`src/rtl/pe_pkg.sv`:
```
// pe_pkg: shared state encoding, mode codes and sizing helper for the MAC PE
package pe_pkg;
  typedef enum logic [2:0] {IDLE, CALC, QUANT, RESULT, DRAIN} state_t;
  localparam logic MODE_ADD = 1'b0;
  localparam logic MODE_SUB = 1'b1;
  function automatic int min_acc_len(input int in_len);
    return 2 * in_len;
  endfunction
endpackage

```
`src/rtl/pe_quant_sat.sv`:
```
// pe_quant_sat: arithmetic right shift of the accumulator with optional clip to the output width
module pe_quant_sat #(
  parameter int ACC_LEN = 40,
  parameter int OUT_LEN = 16,
  parameter int FRAC = 8,
  parameter bit SAT = 1'b1
) (
  input  logic signed [ACC_LEN-1:0] acc,
  output logic [OUT_LEN-1:0]        q,
  output logic                      clipped
);
  localparam logic signed [ACC_LEN-1:0] QMAX = {{(ACC_LEN-OUT_LEN+1){1'b0}}, {(OUT_LEN-1){1'b1}}};
  localparam logic signed [ACC_LEN-1:0] QMIN = ~QMAX;
  logic signed [ACC_LEN-1:0] s;
  logic hi, lo;
  always_comb begin
    s = acc >>> FRAC;
    hi = s > QMAX;
    lo = s < QMIN;
    clipped = SAT && (hi || lo);
    q = !clipped ? s[OUT_LEN-1:0] : hi ? {1'b0, {(OUT_LEN-1){1'b1}}} : {1'b1, {(OUT_LEN-1){1'b0}}};
  end
endmodule

```
`src/rtl/pe_mac_sat.sv`:
```
// pe_mac_sat: systolic MAC processing element with add/sub accumulate, saturating quantiser and drain chain
module pe_mac_sat
  import pe_pkg::*;
#(
  parameter int IN_LEN = 16,
  parameter int ACC_LEN = 40,
  parameter int OUT_LEN = 16,
  parameter int FRAC = 8,
  parameter bit SAT = 1'b1
) (
  input  logic                     clk,
  input  logic                     sys_rst,
  input  logic                     cal_en,
  input  logic                     cal_done,
  input  logic                     mode,
  input  logic signed [IN_LEN-1:0] westin,
  input  logic signed [IN_LEN-1:0] northin,
  input  logic                     shift,
  input  logic                     din_val,
  input  logic [OUT_LEN-1:0]       din,
  output logic                     n_cal_en,
  output logic                     n_cal_done,
  output logic                     n_mode,
  output logic signed [IN_LEN-1:0] eastout,
  output logic signed [IN_LEN-1:0] southout,
  output logic                     dout_val,
  output logic [OUT_LEN-1:0]       dout,
  output logic                     sat_flag,
  output logic                     err,
  output logic                     busy
);
  localparam int PW = min_acc_len(IN_LEN);
  state_t state;
  logic mode_q, sub, clipped;
  logic signed [PW-1:0] prod;
  logic signed [ACC_LEN-1:0] pext, term, acc;
  logic [OUT_LEN-1:0] q;
  always_comb begin
    prod = PW'(westin) * PW'(northin);
    pext = ACC_LEN'(prod);
    sub = state == IDLE ? mode == MODE_SUB : mode_q == MODE_SUB;
    term = sub ? -pext : pext;
    busy = state != IDLE;
  end
  pe_quant_sat #(.ACC_LEN(ACC_LEN), .OUT_LEN(OUT_LEN), .FRAC(FRAC), .SAT(SAT)) u_quant (
    .acc(acc),
    .q(q),
    .clipped(clipped)
  );
  always_ff @(posedge clk) begin
    if (sys_rst) begin
      state <= IDLE;
      acc <= '0;
      mode_q <= 1'b0;
      n_cal_en <= 1'b0;
      n_cal_done <= 1'b0;
      n_mode <= 1'b0;
      eastout <= '0;
      southout <= '0;
      dout_val <= 1'b0;
      dout <= '0;
      sat_flag <= 1'b0;
      err <= 1'b0;
    end else begin
      n_cal_en <= cal_en;
      n_cal_done <= cal_done;
      n_mode <= mode;
      if (cal_en) begin
        eastout <= westin;
        southout <= northin;
      end
      err <= err | (cal_en && state inside {QUANT, RESULT, DRAIN});
      case (state)
        IDLE: if (cal_en) begin
          acc <= term;
          mode_q <= mode;
          sat_flag <= 1'b0;
          state <= cal_done ? QUANT : CALC;
        end
        CALC: begin
          if (cal_en) acc <= acc + term;
          if (cal_done) state <= QUANT;
        end
        QUANT: begin
          dout <= q;
          dout_val <= 1'b1;
          sat_flag <= clipped;
          state <= RESULT;
        end
        RESULT: if (shift) begin
          dout <= din;
          dout_val <= din_val;
          state <= DRAIN;
        end
        DRAIN: if (shift) begin
          dout <= din;
          dout_val <= din_val;
          if (!din_val) state <= IDLE;
        end
        default: state <= IDLE;
      endcase
    end
  end
endmodule

```
`config.mk`:
```
export PLATFORM = ihp-sg13g2
export DESIGN_NAME = pe_mac_sat
export DESIGN_NICKNAME = d
export VERILOG_FILES = /design/src/rtl/pe_pkg.sv /design/src/rtl/pe_quant_sat.sv /design/src/rtl/pe_mac_sat.sv
export SDC_FILE = /design/constraint.sdc
export NUM_CORES = 1
export LEC_CHECK = 0
export BUFFER_PORTS_ARGS = -buffer_cell sg13g2_buf_2
export CORE_UTILIZATION = 30
export DETAILED_ROUTE_END_ITERATION = 16
export PLACE_DENSITY = 0.47
export SYNTH_ARGS = -nofsm -noshare
export SYNTH_HDL_FRONTEND = slang
export SYNTH_SLANG_ARGS = --single-unit
```
`constraint.sdc`:
```
create_clock -name clk -period 14.3 [get_ports clk]
set_clock_uncertainty 0.2 [all_clocks]
set_input_delay 2.145 -clock clk [delete_from_list [all_inputs] [get_ports clk]]
set_output_delay 2.145 -clock clk [all_outputs]
set_load 0.02 [all_outputs]
```
Word-level counts from Yosys, hierarchy flattened

Index checks and enable logic that the tools add are counted.

Add/sub/neg operators: 2
Multiply operators: 1
$lt $le $gt $ge: 2
Equality and inequality tests: 11
Multiplexer cells: 20
Bitwise operators: 1
Reductions and logical operators: 14

Operators with widths:

| operator               | count |
|---|---|
| $mux W40               | 3 |
| $pmux W40 S2           | 1 |
| $mux W16               | 3 |
| $add A40 B40 Y40       | 1 |
| $neg A32 Y40           | 1 |
| $gt A32 B16 Y1 const B | 1 |
| $lt A32 B16 Y1 const B | 1 |
| $mul A16 B16 Y32       | 1 |
| $pmux W16 S2           | 1 |
| $mux W3                | 5 |
| $pmux W3 S5            | 1 |
| $ne A2 B2 Y1 const B   | 6 |
| $eq A3 B2 Y1 const B   | 2 |
| $reduce_and A2 Y1      | 3 |
| $reduce_bool A2 Y1     | 3 |
| $reduce_bool A3 Y1     | 2 |
| $reduce_and A5 Y1      | 1 |
| $pmux W1 S2            | 2 |
| $eq A3 B1 Y1 const B   | 1 |
| $eq A3 B3 Y1 const B   | 1 |
| $logic_not A3 Y1       | 1 |
| $mux W1                | 3 |
| $reduce_and A3 Y1      | 1 |
| $mux W2                | 1 |
| other kinds (5)        | 5 |

Register bits after elaboration: 98
Input port bits: 55
Output and inout port bits: 55
Logic and storage cells: 63

Logic depth before layout (Yosys ltp)

Gate-level depths: netlist of run 1.

Depth in word-level cells: 6
Mapped depth: 53
Depth with buffers taken out: 35

Modules after synthesis

Synthesis of run 1 repeated with hierarchy kept, for this count alone.

Cell total of the unflattened synthesis: 3,930
Area total of the unflattened synthesis: 43,956.8 um^2

By module, submodules not included:

| module       | instances | cells each | area an instance (um^2) | seq. area each (um^2) |
|---|---|---|---|---|
| pe_mac_sat   | 1         | 3,883      | 43,474.2                | 4,800.9 |
| pe_quant_sat | 1         | 47         | 482.6                   | 0.0 |

Worst setup path before layout of run 1

OpenSTA, ideal clock, no wires.

Path type: input-to-reg
Start point: in westin[11]
End point: reg acc[36]
Library setup time: 139 ps
Arrival: 7,523 ps
Required time: 13,961 ps
Slack: 6,438 ps
Stages: 50
Buffers on the path: 15
Cells stage by stage: buf_1 nand2_1 xnor2_1 xnor2_1 xnor2_1 xor2_1 xor2_1 xnor2_1 buf_4 xnor2_1 mux2_1 buf_2 and4_1 buf_2 or3_1 buf_2 a21o_1 a221oi_1 [... 14 more ...] a21oi_1 o21ai_1 a22oi_1 o21ai_1 nor2_2 o21ai_1 a21oi_2 o21ai_1 buf_4 a221oi_1 buf_4 o21ai_1 buf_4 a21o_2 buf_8 a22oi_1 mux2_1 a221oi_1

Longest elaborated chain between the ends: 6
Elaborated cells between the ends (all ways): 7
Classes of those cells: 2 x add/sub; 1 x mul; 4 x mux

RTL lines:

| item                 | RTL line         | RTL |
|---|---|---|
| from (decl)          | pe_mac_sat.sv:16 | `input logic signed [IN_LEN-1:0] westin,` |
| $mul A16 B16 Y32 *   | pe_mac_sat.sv:39 | `prod = PW'(westin) * PW'(northin);` |
| $neg A32 Y40         | pe_mac_sat.sv:42 | `term = sub ? -pext : pext;` |
| $mux W40 *           | pe_mac_sat.sv:42 |  |
| $add A40 B40 Y40     | pe_mac_sat.sv:81 | `if (cal_en) acc <= acc + term;` |
| $mux W40             | pe_mac_sat.sv:81 |  |
| $pmux W40 S2 *       | pe_mac_sat.sv:73 | `case (state)` |
| to (signal assigned) | pe_mac_sat.sv:75 | `acc <= term;` |
| to (signal assigned) | pe_mac_sat.sv:81 |  |
| to (decl)            | pe_mac_sat.sv:36 | `logic signed [ACC_LEN-1:0] pext, term, acc;` |

Mark *: on every way between the ends. The rest lies on a longest branch, timed or not. The select of a mux whose other input is x is not followed.
A chain may end at the register's enable or synchronous reset.

Worst setup path in the final report of run 1

Start point: in northin[1]
End point: reg acc[37]

Longest elaborated chain between the ends: 6
Elaborated cells between the ends (all ways): 7
Classes of those cells: 2 x add/sub; 1 x mul; 4 x mux

RTL lines:

| item               | RTL line         | RTL |
|---|---|---|
| from (decl)        | pe_mac_sat.sv:17 | `input logic signed [IN_LEN-1:0] northin,` |
| $mul A16 B16 Y32 * | pe_mac_sat.sv:39 |  |
| $neg A32 Y40       | pe_mac_sat.sv:42 |  |
| $mux W40 *         | pe_mac_sat.sv:42 |  |
| $add A40 B40 Y40   | pe_mac_sat.sv:81 |  |
| $mux W40           | pe_mac_sat.sv:81 |  |
| $pmux W40 S2 *     | pe_mac_sat.sv:73 |  |

Marks and branches as above.

==> results of run 1 <==
flip-flops by register name, summed over array words and instances (netlist names):
name / count
sat_flag: 1
n_mode: 1
err: 1
acc: 40
southout: 16
n_cal_done: 1
mode_q: 1
dout_val: 1
dout: 16
state: 3
n_cal_en: 1
eastout: 16
cell usage in the layout, fill, tap and decap left out, types with 98 or more instances in the layout:
| master | count |
|---|---|
| a21oi_1 | 258 |
| a22oi_1 | 107 |
| and2_1 | 118 |
| buf_1 | 228 |
| buf_2 | 109 |
| dfrbpq_1 | 98 |
| inv_1 | 114 |
| nand2_1 | 564 |
| nand2b_1 | 139 |
| nand3_1 | 103 |
| nor2_1 | 309 |
| o21ai_1 | 363 |
| tiehi | 98 |
| xnor2_1 | 447 |
| xor2_1 | 138 |
path summary, 6_finish.rpt:
path                            slack, ns                       from                   endpoint
worst max-delay path                 4.73                 northin[1]       acc[37]$_SDFFE_PP0P_
worst min-delay path                 0.10  southout[12]$_SDFFE_PP0P_  southout[12]$_SDFFE_PP0P_
worst max register to register       7.52      state[1]$_SDFFE_PP0P_       acc[37]$_SDFFE_PP0P_
worst min register to register       0.10  southout[12]$_SDFFE_PP0P_  southout[12]$_SDFFE_PP0P_
per-layer routing:
layer	GRT usage	up-vias
Metal1	-	12826
Metal2	0.1519	10750
Metal3	0.1314	224
Metal4	0.0009776	2
Metal5	0	-
layout make-up:
class,instances,area [µm²],share of cell area
clock buffers,17,771.1,0.01810
inverters,102,558.8,0.01312
tie cells,98,711.2,0.01670
flip-flops and latches,98,4801,0.1127
repair buffers,337,2644,0.06206
multi-input cells,3210,33040,0.7755
clock inverters,14,76.20,0.001789
worst max-delay path: cells and delay by family:
family | cells | cell delay (ns)
multiplexers | 1 | 0.14
AO/OA/AOI/OAI | 22 | 4.18
XOR/XNOR | 2 | 0.30
AND/OR/NAND/NOR | 9 | 1.46
buffers and inverters | 7 | 1.24
metrics by stage:
| step | setup slack (ns) | area, µm² | util | hold WS, ns |
|---|---|---|---|---|
| after floorplan | 6.438 | 43570 | - | 0.09203 |
| final | 4.727 | 42600 | 0.3017 | 0.1027 |
| after global routing | 4.053 | 42600 | 0.3017 | 0.1220 |
| after global placement | 4.723 | 41750 | 0.2957 | 0.09077 |
| after CTS | 4.863 | 42600 | 0.3017 | 0.1078 |
| after detailed placement | 4.577 | 41750 | 0.2957 | 0.09336 |
cells by family after synthesis:
family,synth area share
other,0.0001693
flip-flops,0.1120
buffers and inverters,0.1172
multiplexers,0.03175
AND/OR/NAND/NOR,0.3258
XOR/XNOR,0.1981
AO/OA/AOI/OAI,0.2150
==> results.json, run 1 <==
{
  "routed_via_density": 6.141,
  "ys.flop_type": "dfrbpq_1",
  "slew_violations": 0,
  "drc_errors": 0,
  "yosys_register_bits": 98,
  "routedWlPerCell_um": 24.42,
  "ys_types": 39,
  "wl_metal2_um": 45860,
  "setup-tns-final_ns": 0,
  "period_share": 0.6694,
  "cts.repair.resized": 0,
  "syn-cell-area_um2": 42870,
  "cts_setup_buffers": 0,
  "yosys_warnings": 1,
  "core_um2": 141200,
  "rows": 99,
  "dieArea_um2": 170600,
  "io_pins": 110,
  "fmaxAchievable_mhz": 104.5,
  "synth_most_common_cell": "nand2_1",
  "cts-buffers-inserted": 17,
  "grt_overflow": 0,
  "run_status": "finished, violations left",
  "clk_latency_ns": 0.25,
  "antenna_found_initial": 0,
  "ys_seq_area_frac": 0.1120,
  "grt_pass1_vias": 24051,
  "syn_avg_cell_area_um2": 11.08,
  "nFillCells": 9952,
  "ff2ff_path_depth": 36,
  "h-tree-depth": 4,
  "clockRootBuffer": "buf_16",
  "synth.largest_area_cell": "xnor2_1",
  "area_delta_synth_final_pct": -0.6264,
  "maxCapViolCount": 0,
  "die_height_um": 413.0,
  "fanout_violations": 1,
  "hold_viol": 0,
  "cp-end-kind": "flip-flop",
  "wl_metal4_um": 1497,
  "dp.cells": 3845,
  "dieWidth_um": 413.0,
  "worst-setup-path-type": "input port to flip-flop",
  "ctsHoldBuffers": 0,
  "drt_iter0_drc": 939,
  "start_kind": "input port",
  "drtAntennaViolNets": 0,
  "drt_wl_total_um": 94630,
  "dr_wl_metal3_um": 47270,
  "cpPeakStageDelay_ns": 0.42,
  "cts_buffer_depth": 2,
  "cp_max_fo": 8,
  "drt_pass1_iterations": 4,
  "clock-sinks": 98,
  "port-buffer-count": 109,
  "rsz0062_at_grt": "no",
  "grt_pass1_wl_um": 148900,
  "cp.required_ns": 14.19,
  "initial_core_util": 0.3036,
  "grt_max_degree": 17,
  "routabilityCongestion": 0.4571,
  "cpMostUsedCell": "a221oi_1",
  "clk_pin_slew_worst_paths_ns": 0.03,
  "worst_pin_slew_ns": 0.5485,
  "yosys-top-cells-area": "xnor2_1, dfrbpq_1, nand2_1",
  "synth_common_cells": "nand2_1, xnor2_1, o21ai_1",
  "diodes": 0,
  "dr.max_layer_used": "Metal5",
  "slew_headroom": 0.7812,
  "dp_hpwl_um": 80540,
  "critPathSlowestCell": "a221oi_1",
  "min_period_ns": 9.573,
  "yosysTopAreaCellShare": 0.1514,
  "grt_usage": 0.07082,
  "cp.arrival_ns": 9.46,
  "fin_nets": 3919,
  "final_cell_count_no_fill": 3876,
  "hp-class": "flip-flop to flip-flop",
  "tap_cells": 0,
  "hold_path_depth": 2,
  "setup_viol": 0,
  "drive_gt1_frac": 0.04205,
  "netlist_instances": 3868,
  "vias": 23802,
  "cts_tree": "done",
  "violations": "max-fanout violations"
}
Power of run 1 is not shown: default switching activity piles up to over one toggle a cycle in this logic, so the estimate is an artifact.
==> inputs of run 2 (changes only) <==
--- a/config.mk
+++ b/config.mk
@@ -5,6 +5,7 @@
 export SDC_FILE = /design/constraint.sdc
 export NUM_CORES = 1
 export LEC_CHECK = 0
+export ABC_AREA = 1
 export BUFFER_PORTS_ARGS = -buffer_cell sg13g2_buf_2
 export CORE_UTILIZATION = 30
 export DETAILED_ROUTE_END_ITERATION = 16
==> constraint.sdc (replaced) <==
create_clock -name clk -period 9.8 [get_ports clk]
set_clock_uncertainty 0.2 [all_clocks]
set_input_delay 1.47 -clock clk [delete_from_list [all_inputs] [get_ports clk]]
set_output_delay 1.47 -clock clk [all_outputs]
set_load 0.02 [all_outputs]
==> run 2 against run 1 <==
Against the previous run:
- the flow still finishes with violations (max-fanout violations)
- core utilization increased by 1.8 points
- critical path depth grew 18
- critical endpoint is now acc[39]$_SDFFE_PP0P_
- register-to-register slack got worse by 3.4 ns
- critical path type unchanged
- largest cell class unchanged
- highest routed layer unchanged
- final area fell by 18%
==> results.json, run 2 <==
{
  "run_status": "finished, violations left",
  "violations": "max-fanout violations",
  "worstSetupEndpoint": "acc[39]$_SDFFE_PP0P_",
  "area_delta_synth_final_pct": 5.221,
  "cp.required_ns": 9.71,
  "utilization": 0.3195,
  "dieArea_um2": 134900,
  "synth_common_cells": "nand2_1, xnor2_1, inv_1",
  "yosysTopAreaCellShare": 0.1450,
  "slew_violations": 0,
  "drt_wl_total_um": 70380,
  "slew_headroom": 0.7081,
  "initial_core_util": 0.3036,
  "r2r-end": "acc[39]$_SDFFE_PP0P_",
  "cts_tree": "done",
  "tap_cells": 0,
  "core_um2": 109100,
  "largest_reg_flops": 40,
  "syn-cell-area_um2": 33120,
  "drive_gt1_frac": 0.09069,
  "syn_avg_cell_area_um2": 10.86,
  "antenna_found_initial": 0,
  "dieWidth_um": 367.2,
  "yosys_register_bits": 98,
  "crit_start": "westin[3]",
  "drc_errors": 0,
  "dp_hpwl_um": 61260,
  "worst_pin_slew_ns": 0.7319,
  "regMostFlops": "acc",
  "grt_use_metal3": 0.1225,
  "critPathSlowestCell": "buf_1",
  "rsz0062_at_grt": "no",
  "grt_usage": 0.06808,
  "grt_pass1_wl_um": 112200,
  "fmaxAchievable_mhz": 139.1,
  "setup-tns-final_ns": 0,
  "ff2ff_path_depth": 58,
  "cts-buffers-inserted": 17,
  "grt_overflow": 0,
  "min_period_ns": 7.188,
  "drtAntennaViolNets": 0,
  "metal4_usage": 0.00009312,
  "top_usage_layer": "Metal2",
  "rr_startpoint": "state[2]$_SDFFE_PP0P_",
  "cp.arrival_ns": 7.09,
  "pre_cts_slack_ns": 2.331,
  "vias": 17997,
  "ys.flop_type": "dfrbpq_1",
  "r2r_setup_slack_ns": 4.12,
  "synth.largest_area_cell": "dfrbpq_1",
  "port-buffer-count": 109,
  "rows": 87,
  "drt_pass1_iterations": 4,
  "yosys-top-cells-area": "dfrbpq_1, xnor2_1, nand2_1",
  "maxCapViolCount": 0,
  "h-tree-depth": 4,
  "ys_types": 34,
  "final_common_cell": "nand2_1",
  "clock-sinks": 98,
  "routedWlPerCell_um": 21.56,
  "cpMostUsedCell": "nand2_2",
  "ctsHoldBuffers": 0,
  "cpPeakStageDelay_ns": 0.30,
  "ys_seq_area_frac": 0.1450,
  "hp-class": "flip-flop to flip-flop",
  "setup_viol": 0,
  "grt_max_degree": 17,
  "period_share": 0.7335,
  "clockRootBuffer": "buf_16",
  "die_height_um": 367.2,
  "worst_slack_ns": 2.612,
  "final_cell_mix": "nand2_1, inv_1, xnor2_1, a21oi_1, xor2_1",
  "io_pins": 110,
  "cts_buffer_depth": 2,
  "hold_viol": 0,
  "yosys_warnings": 1,
  "diodes": 0,
  "cts_setup_buffers": 0,
  "clk_latency_ns": 0.24,
  "routed_via_density": 5.514,
  "synth_most_common_cell": "nand2_1",
  "fanout_violations": 1,
  "clk_pin_slew_worst_paths_ns": 0.03,
  "worst-setup-path-type": "input port to flip-flop",
  "grt_pass1_vias": 18470,
  "routabilityCongestion": 0.4965,
  "fin_nets": 3307,
  "design_area_um2": 34850,
  "drt_iter0_drc": 575,
  "use_metal2": 0.1518,
  "cp_max_fo": 8,
  "cp-end-kind": "flip-flop",
  "cts.repair.resized": 0,
  "place_area_um2": 34000,
  "netlist_instances": 3050,
  "start_kind": "input port"
}
-- run 2: cell count changes after synthesis, moves of 47 or more --
cell,change
nand2b_1,-55
nand4_1,-67
o21ai_1,-173
xor2_1,+96
or2_1,-72
xnor2_1,-124
mux2_1,-75
buf_2,-47
inv_1,+218
nor2_1,-98
a221oi_1,-57
nand2_2,+110
buf_1,-209
a22oi_1,-92
-- run 2: worst min path at each step --
stage	from	endpoint	cells past startpoint
after floorplan	mode_q$_SDFFE_PP0P_	mode_q$_SDFFE_PP0P_	2
after global placement	mode_q$_SDFFE_PP0P_	mode_q$_SDFFE_PP0P_	2
after detailed placement	mode_q$_SDFFE_PP0P_	mode_q$_SDFFE_PP0P_	2
after CTS	mode_q$_SDFFE_PP0P_	mode_q$_SDFFE_PP0P_	2
after global routing	mode_q$_SDFFE_PP0P_	mode_q$_SDFFE_PP0P_	2
final	mode_q$_SDFFE_PP0P_	mode_q$_SDFFE_PP0P_	2
-- run 2: per-stage QoR --
stage,hold slack (ns),std cells
after global placement,0.08289,3233
after detailed placement,0.08216,3233
final,0.08844,3264
after floorplan,0.06669,3147
after CTS,0.08990,3264
after global routing,0.1159,3264
-- run 2: cell type report --
| type | instances | area, µm² |
|---|---|---|
| clock buffer | 17 | 771.1 |
| clock inverter | 14 | 76.20 |
| fill | 7706 | 74230 |
| inverter | 335 | 1858 |
| multi-input combinational | 2464 | 24700 |
| sequential | 98 | 4801 |
| tie | 98 | 711.2 |
| timing repair buffer | 238 | 1925 |
-- run 2: critical path: cells and delay by family --
kind / cells / cell delay, ns
XOR/XNOR: 2 / 0.29
buffers and inverters: 9 / 1.05
AND/OR/NAND/NOR: 41 / 3.54
AO/OA/AOI/OAI: 7 / 0.72
-- run 2: kinds of logic after synthesis --
family,synth area share
buffers and inverters,0.1089
other,0.0002192
AOI/OAI and AO/OA,0.1646
xor gates and xnor gates,0.2441
and+or+nand+nor,0.3372
DFF,0.1450
-- run 2: routing by layer --
layer | routed length, µm | vias to the layer above
Metal2 | 35330 | 7931
Metal3 | 34120 | 122
Metal4 | 917 | 2
Metal1 | - | 9942
Metal5 | 8 | -
Power of run 2 is left out for the same reason.
==> inputs of run 3 (changes only) <==
==> constraint.sdc (replaced) <==
create_clock -name clk -period 7.5 [get_ports clk]
set_clock_uncertainty 0.2 [all_clocks]
set_input_delay 1.125 -clock clk [delete_from_list [all_inputs] [get_ports clk]]
set_output_delay 1.125 -clock clk [all_outputs]
set_load 0.02 [all_outputs]
==> run 3 against run 2 <==
Against the previous run:
- the run still ends with max-fanout violations unresolved
- sequential share of layout area barely moved
- global-route usage barely moved
- wire length fell by 0.13%
- first-iteration DRC count rose by 7.1%
- die area did not move
- count of clock-buffer cells in the layout did not move
- non-clock buffer count did not move
- final cell count did not move
- hold slack got worse by 0.0013 ns
- critical endpoint unchanged
- largest cell class unchanged
- highest routed layer unchanged
==> results.json, run 3 (synthesis gave the netlist of run 2 again) <==
{
  "dieWidth_um": 367.2,
  "slew_violations": 0,
  "use_metal2": 0.1493,
  "antenna_found_initial": 0,
  "drtAntennaViolNets": 0,
  "area_delta_synth_final_pct": 5.243,
  "drt_pass1_iterations": 4,
  "die_height_um": 367.2,
  "io_pins": 110,
  "diodes": 0,
  "dp_hpwl_um": 61070,
  "fmaxAchievable_mhz": 148.5,
  "grt_use_metal3": 0.1231,
  "fanout_violations": 1,
  "hp-class": "flip-flop to flip-flop",
  "top_usage_layer": "Metal2",
  "pre_cts_slack_ns": 0.5245,
  "grt_max_degree": 17,
  "final_common_cell": "nand2_1",
  "worst_pin_slew_ns": 0.7723,
  "h-tree-depth": 4,
  "core_um2": 109100,
  "clockRootBuffer": "buf_16",
  "cp.arrival_ns": 6.65,
  "cts_setup_buffers": 0,
  "final_cell_mix": "nand2_1, inv_1, xnor2_1, a21oi_1, xor2_1",
  "largest_reg_flops": 40,
  "worst-setup-path-type": "input port to flip-flop",
  "worst_slack_ns": 0.7656,
  "metal4_usage": 0.00009312,
  "cp_max_fo": 8,
  "clk_latency_ns": 0.24,
  "ctsHoldBuffers": 0,
  "cts_buffer_depth": 2,
  "grt_pass1_wl_um": 110700,
  "run_status": "finished, violations left",
  "cts_tree": "done",
  "maxCapViolCount": 0,
  "r2r_setup_slack_ns": 1.97,
  "cp.required_ns": 7.42,
  "start_kind": "input port",
  "drc_errors": 0,
  "routabilityCongestion": 0.4965,
  "drt_wl_total_um": 70290,
  "initial_core_util": 0.3036,
  "grt_overflow": 0,
  "cts-buffers-inserted": 17,
  "cpMostUsedCell": "nand2_2",
  "rows": 87,
  "clk_pin_slew_worst_paths_ns": 0.03,
  "min_period_ns": 6.734,
  "setup_viol": 0,
  "grt_usage": 0.06770,
  "critPathSlowestCell": "buf_1",
  "slew_headroom": 0.6920,
  "dieArea_um2": 134900,
  "drt_iter0_drc": 616,
  "cts.repair.resized": 0,
  "routed_via_density": 5.507,
  "port-buffer-count": 109,
  "regMostFlops": "acc",
  "setup-tns-final_ns": 0,
  "cpPeakStageDelay_ns": 0.28,
  "period_share": 0.8979,
  "rsz0062_at_grt": "no",
  "violations": "max-fanout violations",
  "tap_cells": 0,
  "clock-sinks": 98,
  "fin_nets": 3307,
  "cp-end-kind": "flip-flop",
  "vias": 17975,
  "grt_pass1_vias": 18258,
  "hold_viol": 0,
  "routedWlPerCell_um": 21.54,
  "drive_gt1_frac": 0.09191
}
==> run 3: cell types whose count changed in the layout (fill, tap and decap cells not counted) <==
cell	delta
buf_2	+4
buf_1	-4
==> run 3: path summary, 6_finish.rpt <==
kind | start | endpoint | cells after the start
worst min-delay path | mode_q$_SDFFE_PP0P_ | mode_q$_SDFFE_PP0P_ | 2
worst max-delay path | westin[2] | acc[39]$_SDFFE_PP0P_ | 61
worst min register to register | mode_q$_SDFFE_PP0P_ | mode_q$_SDFFE_PP0P_ | 2
worst max register to register | state[2]$_SDFFE_PP0P_ | acc[39]$_SDFFE_PP0P_ | 57
==> run 3: routing by layer <==
layer | share of wire | up-vias | wire, µm
Metal1 | - | 9937 | -
Metal4 | 0.016 | 2 | 1153
Metal3 | 0.49 | 145 | 34120
Metal5 | 0.00018 | - | 13
Metal2 | 0.50 | 7891 | 35010
==> run 3: stage by stage <==
stage / util / cells / hold WS, ns / instance area (µm²)
global route: 0.3195 / 3264 / 0.1103 / 34850
finish: 0.3195 / 3264 / 0.08717 / 34850
floorplan: - / 3147 / 0.06669 / 33820
CTS: 0.3195 / 3264 / 0.09248 / 34850
detailed placement: 0.3118 / 3233 / 0.08327 / 34010
global placement: 0.3118 / 3233 / 0.08329 / 34010
==> run 3: area by class of cell <==
class,count,area [µm²]
Clock buffer,17,771.1
Timing Repair Buffer,238,1932
Clock inverter,14,76.20
Tie cell,98,711.2
Sequential cell,98,4801
Inverter,335,1858
Multi-Input combinational cell,2464,24700
Fill cell,7692,74220
==> run 3: worst max-delay path: cells and delay by family <==
kind / cells / cell delay, ns
compound gates: 4 / 0.34
buf+inv: 10 / 1.02
xor+xnor: 2 / 0.28
simple gates: 45 / 3.86
Power of run 3 is left out for the same reason.
